===== config.mk =====
export PLATFORM = ihp-sg13g2
export DESIGN_NAME = word_to_dibit
export DESIGN_NICKNAME = d
export VERILOG_FILES = /design/src/rtl/dibit_pkg.sv /design/src/rtl/word_fifo.sv /design/src/rtl/word_to_dibit.sv
export SDC_FILE = /design/constraint.sdc
export NUM_CORES = 1
export LEC_CHECK = 0
export BUFFER_PORTS_ARGS = -buffer_cell sg13g2_buf_2
export CORE_MARGIN = 18
export CORE_UTILIZATION = 40
export CTS_CLUSTER_DIAMETER = 30
export DETAILED_ROUTE_END_ITERATION = 16
export PLACE_DENSITY_LB_ADDON = 0.3
export SLEW_MARGIN = 20
export SYNTH_ARGS = -nofsm -noshare
export SYNTH_HDL_FRONTEND = slang
export SYNTH_SLANG_ARGS = --single-unit
export TNS_END_PERCENT = 5

===== constraint.sdc =====
create_clock -name clk -period 2.5 [get_ports clk]
set_input_delay 0.25 -clock clk [delete_from_list [all_inputs] [get_ports clk]]
set_output_delay 0.25 -clock clk [all_outputs]
set_load 0.02 [all_outputs]

===== src/rtl/dibit_pkg.sv =====
// Shared types and helpers for the word-to-dibit feeder.
// PARITY_DIBIT_EN appends an even-parity dibit to every word.
package dibit_pkg;

    localparam int DIBIT_W = 2;

    typedef enum logic {
        ST_IDLE = 1'b0,
        ST_WAIT = 1'b1
    } state_t;

    function automatic int clog2(input int v);
        int r;
        r = 0;
        for (int i = 0; i < 31; i++) begin
            if ((1 << i) < v) r = i + 1;
        end
        return r;
    endfunction

endpackage


===== src/rtl/word_fifo.sv =====
// Show-ahead word FIFO; extra pointer MSB separates full from empty.
module word_fifo
    import dibit_pkg::*;
#(
    parameter int DATA_W     = 8,
    parameter int FIFO_DEPTH = 4
) (
    input  logic              clk,
    input  logic              rst,
    input  logic              push,
    input  logic [DATA_W-1:0] wdata,
    input  logic              pop,
    output logic [DATA_W-1:0] rdata,
    output logic              full,
    output logic              empty
);

    localparam int AW = clog2(FIFO_DEPTH);
    localparam logic [AW:0] PTR_ONE = (AW+1)'(1);

    logic [DATA_W-1:0] mem [FIFO_DEPTH];
    logic [AW:0]       wptr;
    logic [AW:0]       rptr;
    logic              do_push;
    logic              do_pop;

    assign do_push = push && !full;
    assign do_pop  = pop && !empty;

    assign empty = (wptr == rptr);
    assign full  = (wptr[AW] != rptr[AW]) &&
                   (wptr[AW-1:0] == rptr[AW-1:0]);
    assign rdata = mem[rptr[AW-1:0]];

    always_ff @(posedge clk or posedge rst) begin
        if (rst) begin
            wptr <= '0;
            rptr <= '0;
        end else begin
            if (do_push) wptr <= wptr + PTR_ONE;
            if (do_pop)  rptr <= rptr + PTR_ONE;
        end
    end

    always_ff @(posedge clk) begin
        if (do_push) mem[wptr[AW-1:0]] <= wdata;
    end

endmodule


===== src/rtl/word_to_dibit.sv =====
// Buffers words and feeds them LSB-dibit-first to a 2-bit PISO.
// PARITY_DIBIT_EN adds a trailing {0, ^word} dibit per word.
module word_to_dibit
    import dibit_pkg::*;
#(
    parameter int DATA_W     = 8,
    parameter int FIFO_DEPTH = 4
) (
    input  logic               clk,
    input  logic               rst,
    input  logic [DATA_W-1:0]  in_word,
    input  logic               in_valid,
    output logic               in_ready,
    output logic [DIBIT_W-1:0] dibit,
    output logic               valid_data,
    input  logic               piso_done,
    output logic               word_done,
    output logic               busy
);

    localparam int NDIB = DATA_W / DIBIT_W;
`ifdef PARITY_DIBIT_EN
    localparam int NSYM = NDIB + 1;
`else
    localparam int NSYM = NDIB;
`endif
    localparam int CW = (NSYM > 1) ? clog2(NSYM) : 1;
    localparam logic [CW-1:0] CNT_LOAD = CW'(NSYM - 1);
    localparam logic [CW-1:0] CNT_ONE  = CW'(1);

    state_t            state;
    logic [DATA_W-1:0] sreg;
    logic [DATA_W-1:0] sreg_sh;
    logic [CW-1:0]     cnt;
    logic [DATA_W-1:0] fifo_rdata;
    logic              fifo_full;
    logic              fifo_empty;
    logic              fifo_pop;
    logic              advance;
`ifdef PARITY_DIBIT_EN
    logic              par_q;
`endif

    assign in_ready = !fifo_full;
    assign fifo_pop = (state == ST_IDLE) && !fifo_empty;
    assign sreg_sh  = sreg >> DIBIT_W;
    // done while the start pulse is still out belongs to no transfer of ours
    assign advance  = piso_done && !valid_data;

    word_fifo #(
        .DATA_W    (DATA_W),
        .FIFO_DEPTH(FIFO_DEPTH)
    ) u_fifo (
        .clk  (clk),
        .rst  (rst),
        .push (in_valid && in_ready),
        .wdata(in_word),
        .pop  (fifo_pop),
        .rdata(fifo_rdata),
        .full (fifo_full),
        .empty(fifo_empty)
    );

    always_ff @(posedge clk or posedge rst) begin
        if (rst) begin
            state      <= ST_IDLE;
            sreg       <= '0;
            cnt        <= '0;
            dibit      <= '0;
            valid_data <= 1'b0;
            word_done  <= 1'b0;
            busy       <= 1'b0;
`ifdef PARITY_DIBIT_EN
            par_q      <= 1'b0;
`endif
        end else begin
            valid_data <= 1'b0;
            word_done  <= 1'b0;
            unique case (state)
                ST_IDLE: begin
                    if (!fifo_empty) begin
                        sreg       <= fifo_rdata;
                        cnt        <= CNT_LOAD;
                        dibit      <= fifo_rdata[DIBIT_W-1:0];
                        valid_data <= 1'b1;
                        busy       <= 1'b1;
                        state      <= ST_WAIT;
`ifdef PARITY_DIBIT_EN
                        par_q      <= ^fifo_rdata;
`endif
                    end
                end
                ST_WAIT: begin
                    if (advance) begin
                        if (cnt != '0) begin
                            sreg       <= sreg_sh;
                            cnt        <= cnt - CNT_ONE;
                            valid_data <= 1'b1;
`ifdef PARITY_DIBIT_EN
                            dibit <= (cnt == CNT_ONE) ?
                                     {1'b0, par_q} :
                                     sreg_sh[DIBIT_W-1:0];
`else
                            dibit <= sreg_sh[DIBIT_W-1:0];
`endif
                        end else begin
                            word_done <= 1'b1;
                            busy      <= 1'b0;
                            state     <= ST_IDLE;
                        end
                    end
                end
                default: state <= ST_IDLE;
            endcase
        end
    end

endmodule


# Word-level counts from Yosys, hierarchy flattened
# Memories as Yosys holds them, arrays and structs flattened.
# Cells that the tools add are included.
# totals
out_inout_bits	6
latch_bits	0
romBits	0
n_memories	1
mem_bits_rw	32
reg_bits	22
in_bits	12
# op_classes
mul	0
reduce_logical	12
div_mod_pow	0
muxes	27
add_sub_neg	3
order_cmp	0
n_eq_ne	7
n_shift	0
bitwise_logic	1
# memory_table
memory	depth	word_bits	rd	rd_ports_with_merged_regs	wr	line	rtl
u_fifo.mem	4	8	1	0	1	word_fifo.sv:21	logic [DATA_W-1:0] mem [FIFO_DEPTH];
# op_table
operator	count
8-bit two-way mux	3
8-bit case mux with 2 select lines	1
1-bit two-way mux	12
2-bit two-way mux	6
2-bit case mux with 2 select lines	2
3-bit by 1-bit adder with 3-bit output (second input constant)	2
1-bit logical AND	6
1-bit case mux with 2 select lines	3
3-bit AND reduction	2
2-bit by 1-bit != test with 1-bit output (second input constant)	2
2-bit != test (second input constant)	2
3-bit == test	1
1-bit logical NOT	3
2-bit == test	1
2-bit nonzero test	1
2-bit by 1-bit subtractor with 2-bit output (second input constant)	1
1-bit != test	1
1-bit NOT	1

# Logic depth before layout (Yosys ltp)
# Gate-level depths: netlist of run 1.
# depth
depth_word	7
mapped_depth	6
ltp_nobuf	4

# Cells and area by module
# Synthesis of run 1 repeated with hierarchy kept, for this count alone.
# hier_totals
cells_unflattened	190
hier_area_um2	4432.5
# by_module_without_submodules
module	cells_each	n_inst	area_each_um2
word_fifo	117	1	3151.6
word_to_dibit	73	1	1280.9

# Worst setup path after synthesis of run 1
# Ideal clock, no wire load.
# synth_path
path_kind	reg2reg
start	reg u_fifo.wptr[0]
end	mem u_fifo.mem[0][0]
arrival_time_ps	1042
n_path_buf	0
stages_incl_launch_ff	5
setup_ps	122
period_less_slack_ps	1164
setup_slack_ps	1336
cell_sequence	dfrbpq_1 > xor2_1 > nor3_2 > nor4_2 > mux2_1
# synth_via
elab_chain_cells	7
# synth_lines
item	line	rtl
from (decl)	word_fifo.sv:22	logic [AW:0] wptr;
from (signal assigned)	word_fifo.sv:40	if (do_push) wptr <= wptr + PTR_ONE;
2-bit == test	word_fifo.sv:32	(wptr[AW-1:0] == rptr[AW-1:0]);
1-bit logical AND	word_fifo.sv:31	assign full = (wptr[AW] != rptr[AW]) &&
1-bit logical NOT	word_fifo.sv:27, word_to_dibit.sv:44	
1-bit logical AND	word_to_dibit.sv:56	.push (in_valid && in_ready),
1-bit logical AND	word_fifo.sv:27	assign do_push = push && !full;
1-bit two-way mux	word_fifo.sv:46	if (do_push) mem[wptr[AW-1:0]] <= wdata;
1-bit two-way mux (implied by the code)	word_fifo.sv:46	
to (decl)	word_fifo.sv:21	
# Several ways; a longest one is shown, not always the timed one.

# Final worst setup path of run 1
# layout_path
start	reg u_fifo.rptr[1]
end	mem u_fifo.mem[3][5]
# layout_via
elab_chain_cells	7
# layout_lines
item	line	rtl
from (decl)	word_fifo.sv:23	logic [AW:0] rptr;
from (signal assigned)	word_fifo.sv:41	if (do_pop) rptr <= rptr + PTR_ONE;
2-bit == test *	word_fifo.sv:32	
1-bit logical AND *	word_fifo.sv:31	
1-bit logical NOT *	word_fifo.sv:27, word_to_dibit.sv:44	
1-bit logical AND	word_to_dibit.sv:56	
1-bit logical AND *	word_fifo.sv:27	
1-bit two-way mux *	word_fifo.sv:46	
1-bit two-way mux (implied by the code) *	word_fifo.sv:46	
# Mark *: on every way between the ends. The rest lies on a longest branch, timed or not.

==> results.json, run 1 <==
{
  "worstPathRequired_ns": 2.62,
  "period_share_pct": 63.3,
  "die_y_um": 140,
  "drtAntennaViolNets": 0,
  "use_metal3_pct": 7.85,
  "outcome": "finished, final reports clean",
  "finalNetCount": 250,
  "maxSlewViolCount": 0,
  "synth_area_per_cell_um2": 23.9,
  "hold_viol_final": 0,
  "p_per_area_mw_per_mm2": 636,
  "r2r-end": "u_fifo.mem[3][5]",
  "tns_ns": 0,
  "die_x_um": 140,
  "grt_max_degree": 9,
  "root_buffer": "buf_4",
  "vias": 1435,
  "htreeDepth": 3,
  "endpoint_kind": "flop",
  "layout-drive-gt1-share_pct": 12.5,
  "reg2reg_depth": 5,
  "clk_pin_slew_ns": 0.05,
  "grt_use_total_pct": 4.90,
  "hold_class": "input port to flop",
  "whs_endpoint": "u_fifo.mem[0][4]",
  "fillerInstances": 611,
  "netlist_instances": 180,
  "final-setup-viol-count": 0,
  "hold_path.startpoint": "in_word[4]",
  "slew-limit-headroom_pct": 75.2,
  "critical_path_class": "flop to flop",
  "grt_pass1_wl_um": 10200,
  "start_util_pct": 40.9,
  "regToRegStartpoint": "u_fifo.rptr[1]",
  "gp_congestion": 0.453,
  "ys_types": 26,
  "cts_buffers": 9,
  "core.rowCount": 27,
  "drt-total-wl_um": 6490,
  "port_buffers": 17,
  "max_cap_violations": 0,
  "first_pass_iters": 4,
  "tightest_slew_ns": 0.621,
  "leakagePower_nw": 378,
  "drv_fanout": 0,
  "skew_ns": 0.00532,
  "clk_path_buf_depth": 2,
  "drc": 0,
  "cts_num_sinks": 52,
  "hpwl_um": 4810,
  "regArea_mm2": 0.00255,
  "multi_input_comb_area_mm2": 0.00162,
  "clock_latency_ns": 0.24,
  "max_freq_ghz": 0.632,
  "arrival_ns": 1.70,
  "syn_to_final_growth_pct": 12.1,
  "min_path_cells": 2,
  "synth_area_mm2": 0.00431,
  "grt_use_metal2_pct": 12.3,
  "final_core_util_pct": 45.8,
  "tap_cells": 0,
  "io_pins": 18,
  "irDropWorstVdd_mv": 3.63,
  "top_usage_layer": "Metal2",
  "core_region_area_mm2": 0.0105,
  "reg2reg_slack_ns": 0.92,
  "min_period_ns": 1.58,
  "start_kind": "flop",
  "synth-seq-cells": 52,
  "yosysWarnings": 1,
  "grt_use_metal4_pct": 0,
  "vias_per_cell": 5.98,
  "overflow": 0,
  "die_area_mm2": 0.0195,
  "cts_resized": 0,
  "n_antenna_cell": 0,
  "cts_tree": "done",
  "grt_antenna_before_repair": 0,
  "drt_iter0_drc": 79,
  "worst-path-max-fanout": 7,
  "wl_per_cell_um": 27.1,
  "yosysSeqAreaShare_pct": 59.2,
  "cts_hold_buffers": 0,
  "postCtsSetupBuffers": 0,
  "rsz0062_at_grt": "false",
  "grt_pass1_vias": 1573
}
## cells in the mapped netlist, drive strengths merged
library cell,number,share of area (%)
a21oi,1,0.21
nand3b,5,1.5
or3,1,0.29
nand2b,2,0.42
mux4,8,7.1
xnor2,4,1.3
nor4,2,1.0
mux2,34,14
xor2,5,1.7
nand4,2,0.51
tiehi,1,0.17
nand2,11,1.9
or2,1,0.21
dfrbpq,52,59
and2,2,0.42
nor3,5,1.4
a22oi,1,0.25
a221oi,4,1.3
buf,9,1.6
nand3,11,2.3
inv,11,1.4
nor2,3,0.51
nor2b,2,0.42
o21ai,3,0.63
## cells by family (layout without fill, tap and decap cells)
| kind of cell | after synthesis | in the layout | share of synthesized area, % |
|---|---|---|---|
| buffers and inverters | 20 | 49 | 2.95 |
| DFF | 52 | 52 | 59.2 |
| and+or+nand+nor | 47 | 47 | 10.8 |
| other | 1 | 32 | 0.169 |
| xor gates and xnor gates | 9 | 9 | 3.03 |
| AOI/OAI and AO/OA | 9 | 9 | 2.44 |
| muxes | 42 | 42 | 21.4 |
## area by class of cell
class	instances	share of cell area (%)
clock inverter	4	0.451
tie	32	4.81
clock buffer	9	2.71
multi-input combinational	107	33.6
sequential	52	52.8
inverter	11	1.24
timing repair buffer	25	4.40
## power by group
group | switching (W) | internal [W]
Combinational | 0.000381 | 0.000513
Sequential | 0.000178 | 0.00168
Clock | 0.000182 | 0.000138
Total | 0.000742 | 0.00233
## worst max-delay path, stage by stage (launching register included)
cell and delay, ns:
dfrbpq_1 0.28, xor2_1 0.21, nor3_2 0.13, nor3_1 0.35, buf_1 0.29, mux2_1 0.21
## routing by layer
metal   wire, µm  up-vias
Metal4        45        0
Metal5         0        -
Metal3      3030       11
Metal1         -      771
Metal2      3410      653
## worst max-delay path by stage
stage / start / endpoint / slack [ns] / cells after the start
after floorplan: u_fifo.wptr[0] / u_fifo.mem[0][0] / 1.34 / 4
final: u_fifo.rptr[1] / u_fifo.mem[3][5] / 0.92 / 5
after detailed placement: u_fifo.rptr[1] / u_fifo.mem[3][1] / 0.92 / 5
after global placement: u_fifo.rptr[1] / u_fifo.mem[3][2] / 0.89 / 5
after global routing: u_fifo.rptr[1] / u_fifo.mem[3][4] / 0.76 / 5
after CTS: u_fifo.rptr[1] / u_fifo.mem[3][1] / 0.89 / 5
## registers in the layout, indices dropped and copies added, names as in the netlist
signal and flops:
state 1, sreg 7, u_fifo.wptr 3, valid_data 1, u_fifo.mem 32, u_fifo.rptr 3, cnt 2, busy 1
word_done 1, dibit 1
## per-stage QoR
step                      instance area (µm²)  hold slack (ns)  cells  setup WS [ns]  total power, W
after global routing                     4830            0.202    240          0.762         0.00324
after floorplan                          4530            0.271    211           1.34         0.00255
after CTS                                4830            0.213    240          0.888         0.00310
final                                    4830            0.223    240          0.919         0.00307
after global placement                   4680            0.285    227          0.892         0.00276
after detailed placement                 4680            0.292    227          0.917         0.00278
## placed cells by master, fill, tap and decap left out, types with 4 or more instances in the layout
master and instances:
inv_1 15, nand3b_1 5, dfrbpq_1 52, xor2_1 5, a221oi_1 4, nand3_1 11
buf_1 8, tiehi 32, buf_4 9, xnor2_1 4, buf_2 17, mux4_1 8
mux2_1 34, nand2_1 11
Note: power is estimated with default switching activity, not from simulation.
==> run 2, diff against run 1 <==
ABC_AREA = 1   (was default)
clock period = 1.5 ns   (was 2.5 ns; I/O delays follow)
==> results.json, run 2 <==
{
  "top_usage_layer": "Metal2",
  "cts_buffers": 9,
  "maxSlewViolCount": 0,
  "yosys-top-cells-count": "123 x nand2_1, 52 x dfrbpq_1, 32 x nand4_1",
  "cts_tree": "done",
  "cts_hold_buffers": 0,
  "irDropWorstVdd_mv": 13.5,
  "leakagePower_nw": 403,
  "drc": 0,
  "synth_top_area_cell": "dfrbpq_1",
  "slew-limit-headroom_pct": 86.5,
  "arrival_ns": 1.16,
  "cp_slowest_cell": "dfrbpq_1",
  "start_kind": "flop",
  "io_pins": 18,
  "grt_use_metal2_pct": 13.7,
  "worst-path-max-fanout": 7,
  "overflow": 0,
  "tightest_slew_ns": 0.338,
  "tns_ns": 0,
  "drtAntennaViolNets": 0,
  "gp_congestion": 0.481,
  "layout-drive-gt1-share_pct": 7.75,
  "htreeDepth": 3,
  "grt_use_total_pct": 5.56,
  "cts_num_sinks": 52,
  "synth_area_per_cell_um2": 14.9,
  "start_util_pct": 41.8,
  "period_share_pct": 87.0,
  "drt-total-wl_um": 8200,
  "n_antenna_cell": 0,
  "clk_path_buf_depth": 2,
  "skew_ns": 0.00632,
  "yosysSeqAreaShare_pct": 52.3,
  "clk_pin_slew_ns": 0.05,
  "grt_pass1_wl_um": 13400,
  "yosysMostFrequentCell": "nand2_1",
  "finalNetCount": 410,
  "outcome": "finished, final reports clean",
  "max_cap_violations": 0,
  "max_freq_ghz": 0.766,
  "vias_per_cell": 5.47,
  "wl_per_cell_um": 20.5,
  "clock_latency_ns": 0.24,
  "hpwl_um": 6510,
  "syn_to_final_growth_pct": 11.3,
  "cp_cell_sequence": "xnor2_1, nand3_1, buf_1, buf_2",
  "core_region_area_mm2": 0.0116,
  "worstPathRequired_ns": 1.35,
  "drv_fanout": 0,
  "die_area_mm2": 0.0214,
  "p_per_area_mw_per_mm2": 969,
  "ys_types": 22,
  "mostFrequentLayoutCells": "123 x nand2_1, 52 x dfrbpq_1, 32 x nand4_1, 32 x tiehi, 31 x buf_1",
  "hold_class": "input port to flop",
  "hold_viol_final": 0,
  "drt_iter0_drc": 112,
  "layout_commonest_cell": "nand2_1",
  "largest_register_ffs": 32,
  "use_metal3_pct": 9.09,
  "netlist_top_cells_area": "dfrbpq_1 52%, nand2_1 18%, nand4_1 7.2%",
  "netlist_instances": 327,
  "synth_top_area_share_pct": 52.3,
  "final-setup-viol-count": 0,
  "port_buffers": 17,
  "synth_area_mm2": 0.00487,
  "core.rowCount": 28,
  "grt_max_degree": 9,
  "endpoint_kind": "primary output",
  "min_period_ns": 1.31,
  "first_pass_iters": 5,
  "synth_ff_type": "dfrbpq_1",
  "vias": 2188,
  "grt_pass1_vias": 2257,
  "synth-seq-cells": 52,
  "max_stage_delay_ns": 0.27,
  "rsz0062_at_grt": "false",
  "yosysWarnings": 1,
  "die_x_um": 146,
  "critical_path_class": "flop to primary output",
  "tap_cells": 0,
  "final_core_util_pct": 46.6,
  "crit_family": "buffers and inverters",
  "cp_num_buf_inv": 2,
  "root_buffer": "buf_4",
  "grt_antenna_before_repair": 0,
  "die_y_um": 146,
  "grt_use_metal4_pct": 0
}
[run 2: report_power, final]
| group | total, W | internal, W | switching, W |
|---|---|---|---|
| registers | 0.00301 | 0.00275 | 0.000263 |
| logic | 0.00171 | 0.000664 | 0.00104 |
| clock network | 0.000530 | 0.000229 | 0.000301 |
| total | 0.00525 | 0.00364 | 0.00161 |
[run 2: layout make-up]
type / count / area (µm²)
clock buffer: 9 / 131
clock inverter: 4 / 21.8
fill: 723 / 6220
inverter: 21 / 118
multi-input combinational: 233 / 1980
sequential: 52 / 2550
tie: 32 / 232
timing repair buffer: 49 / 388
[run 2: logic make-up after synthesis]
logic type             synth area share (%)
flip-flops                             52.3
XOR/XNOR                               2.68
buffers and inverters                  6.90
other                                 0.149
AO/OA/AOI/OAI                          2.31
AND/OR/NAND/NOR                        35.6
[run 2: final timing paths]
path / start / to / slack, ns / cells past startpoint
setup / recovery: u_fifo.rptr[1] / in_ready / 0.19 / 4
hold / removal: in_word[2] / u_fifo.mem[2][2] / 0.11 / 3
setup reg to reg: u_fifo.rptr[1] / u_fifo.mem[1][1] / 0.24 / 7
hold reg to reg: u_fifo.mem[2][5] / u_fifo.mem[2][5] / 0.29 / 2
max in group asynchronous: rst / dibit[0] / 0.91 / 4
min in group asynchronous: rst / valid_data / 0.20 / 2
[run 2: routing by layer]
layer | wire length [µm] | vias up | share of wire [%]
Metal1 | - | 1219 | -
Metal2 | 4360 | 951 | 53
Metal3 | 3760 | 18 | 46
Metal4 | 87 | 0 | 1.1
Metal5 | 0 | - | 0
[run 2: worst reg2reg max path, stage by stage (launching register included)]
cell and delay, ns:
dfrbpq_1 0.27, xnor2_1 0.15, nand3_1 0.19, buf_1 0.13, buf_1 0.13, buf_1 0.15
nand4_1 0.07, nand2_1 0.06
[run 2: what timing repair did]
| item | 4_1_cts | 5_1_grt |
|---|---|---|
| resized for setup | 0 | 0 |
| endpoints found under the setup margin | 0 | 1 |
| setup buffers | 0 | 3 |
[run 2: through the flow]
stage	cell area, µm²	setup WS (ns)	std cells	hold slack, ns	total power [W]
6_report	5420	0.195	400	0.110	0.00525
5_1_grt	5420	0.0569	400	0.0858	0.00564
4_1_cts	5390	0.0789	397	0.0983	0.00526
3_5_place_dp	5240	0.214	384	0.277	0.00474
3_3_place_gp	5240	0.285	384	0.276	0.00468
2_1_floorplan	5090	0.577	358	0.262	0.00431
==> run 3, diff against run 2 <==
PLACE_DENSITY_LB_ADDON = default   (was 0.3)
==> results.json, run 3 (synthesis results as in run 2) <==
{
  "p_sw_w": 0.00159,
  "slew-limit-headroom_pct": 87.6,
  "worstPathRequired_ns": 1.35,
  "pwr-share-clk_pct": 10.2,
  "layout_commonest_cell": "nand2_1",
  "grt_antenna_before_repair": 0,
  "tns_ns": 0,
  "leakagePower_nw": 405,
  "maxSlewViolCount": 0,
  "drtAntennaViolNets": 0,
  "clock_latency_ns": 0.24,
  "core.rowCount": 28,
  "skew_ns": 0.00587,
  "root_buffer": "buf_4",
  "n_antenna_cell": 0,
  "grt_max_degree": 9,
  "first_pass_iters": 4,
  "clk_path_buf_depth": 2,
  "outcome": "finished, final reports clean",
  "period_share_pct": 90.0,
  "cp_cell_sequence": "xnor2_1, nand3_1, buf_2, buf_2",
  "hold_viol_final": 0,
  "grt_pass1_vias": 2351,
  "cts_num_sinks": 52,
  "final-setup-viol-count": 0,
  "dpl.cell_count": 383,
  "switching_share_pct": 30.5,
  "die_y_um": 146,
  "p_per_area_mw_per_mm2": 970,
  "hold_class": "input port to flop",
  "gp_congestion": 0.484,
  "critical_path_class": "flop to primary output",
  "start_kind": "flop",
  "vias": 2233,
  "finalNetCount": 406,
  "instances_no_fill": 396,
  "io_pins": 18,
  "max_stage_delay_ns": 0.28,
  "arrival_ns": 1.20,
  "tap_cells": 0,
  "min_period_ns": 1.35,
  "vias_per_cell": 5.64,
  "drv_fanout": 0,
  "tightest_slew_ns": 0.312,
  "fillerInstances": 726,
  "cts_tree": "done",
  "crit_family": "buffers and inverters",
  "grt_use_total_pct": 5.52,
  "max_cap_violations": 0,
  "start_util_pct": 41.8,
  "worst-path-max-fanout": 8,
  "hpwl_um": 6380,
  "rsz0062_at_grt": "false",
  "cts_buffers": 9,
  "cts_resized": 0,
  "core_region_area_mm2": 0.0116,
  "cp_num_buf_inv": 2,
  "overflow": 0,
  "wl_per_cell_um": 20.8,
  "combPwrFrac_pct": 32.3,
  "die_area_mm2": 0.0214,
  "mostFrequentLayoutCells": "123 x nand2_1, 52 x dfrbpq_1, 32 x nand4_1, 32 x tiehi, 26 x buf_1",
  "final_core_util_pct": 46.3,
  "layout-drive-gt1-share_pct": 8.08,
  "crit_top_cell": "buf_2",
  "cp_slowest_cell": "nand3_1",
  "clk_pin_slew_ns": 0.05,
  "die_x_um": 146,
  "p_int_w": 0.00363,
  "htreeDepth": 3,
  "irDropWorstVdd_mv": 10.2,
  "drc": 0,
  "grt_pass1_wl_um": 13600,
  "drt-total-wl_um": 8220,
  "port_buffers": 17,
  "largest_register_ffs": 32,
  "syn_to_final_growth_pct": 10.7,
  "p_seq_share_pct": 57.5,
  "endpoint_kind": "primary output",
  "cts_hold_buffers": 0,
  "max_freq_ghz": 0.740,
  "postCtsSetupBuffers": 0,
  "drt_iter0_drc": 119
}
==> run 3: cell type report <==
type                       count  area, µm²  area share [%]
tie                           32        232            4.31
inverter                      21        118            2.19
clock buffer                   9        131            2.42
multi-input combinational    233       1980            36.7
timing repair buffer          45        361            6.70
clock inverter                 4       21.8           0.404
sequential                    52       2550            47.3
==> run 3: power by group through the flow <==
stage               registers, W  clock network [W]  logic [W]
global placement         0.00303                  0    0.00167
detailed placement       0.00303                  0    0.00169
CTS                      0.00301           0.000555    0.00170
finish                   0.00301           0.000533    0.00169
global route             0.00305           0.000605    0.00194
floorplan                0.00295                  0    0.00136
==> run 3: worst paths after layout <==
path / startpoint / to / slack (ns) / cells after the start
worst max-delay path: u_fifo.rptr[1] / in_ready / 0.15 / 4
worst min-delay path: in_word[4] / u_fifo.mem[0][4] / 0.12 / 3
worst max register to register: u_fifo.rptr[1] / u_fifo.mem[0][5] / 0.25 / 6
worst min register to register: u_fifo.mem[0][7] / u_fifo.mem[0][7] / 0.29 / 2
max in group asynchronous: rst / sreg[3] / 0.95 / 3
min in group asynchronous: rst / sreg[7] / 0.25 / 2
==> run 3: routing by layer <==
metal	GRT usage, %	vias up	routed length, µm
Metal5	0	-	0
Metal4	0	0	47
Metal3	9.27	14	4020
Metal2	13.3	1015	4150
Metal1	-	1204	-
==> run 3: worst min-delay path, cell delays in order <==
cell and delay, ns:
buf_2 0.08, nand4_1 0.05, nand2_1 0.05
==> run 3: stage by stage <==
step	power [W]	setup slack [ns]	hold slack, ns	instance area [µm²]
2_1_floorplan	0.00431	0.577	0.262	5090
3_3_place_gp	0.00470	0.300	0.275	5240
3_5_place_dp	0.00472	0.268	0.277	5240
4_1_cts	0.00526	0.145	0.112	5390
5_1_grt	0.00560	0.0242	0.110	5390
6_report	0.00523	0.149	0.116	5390
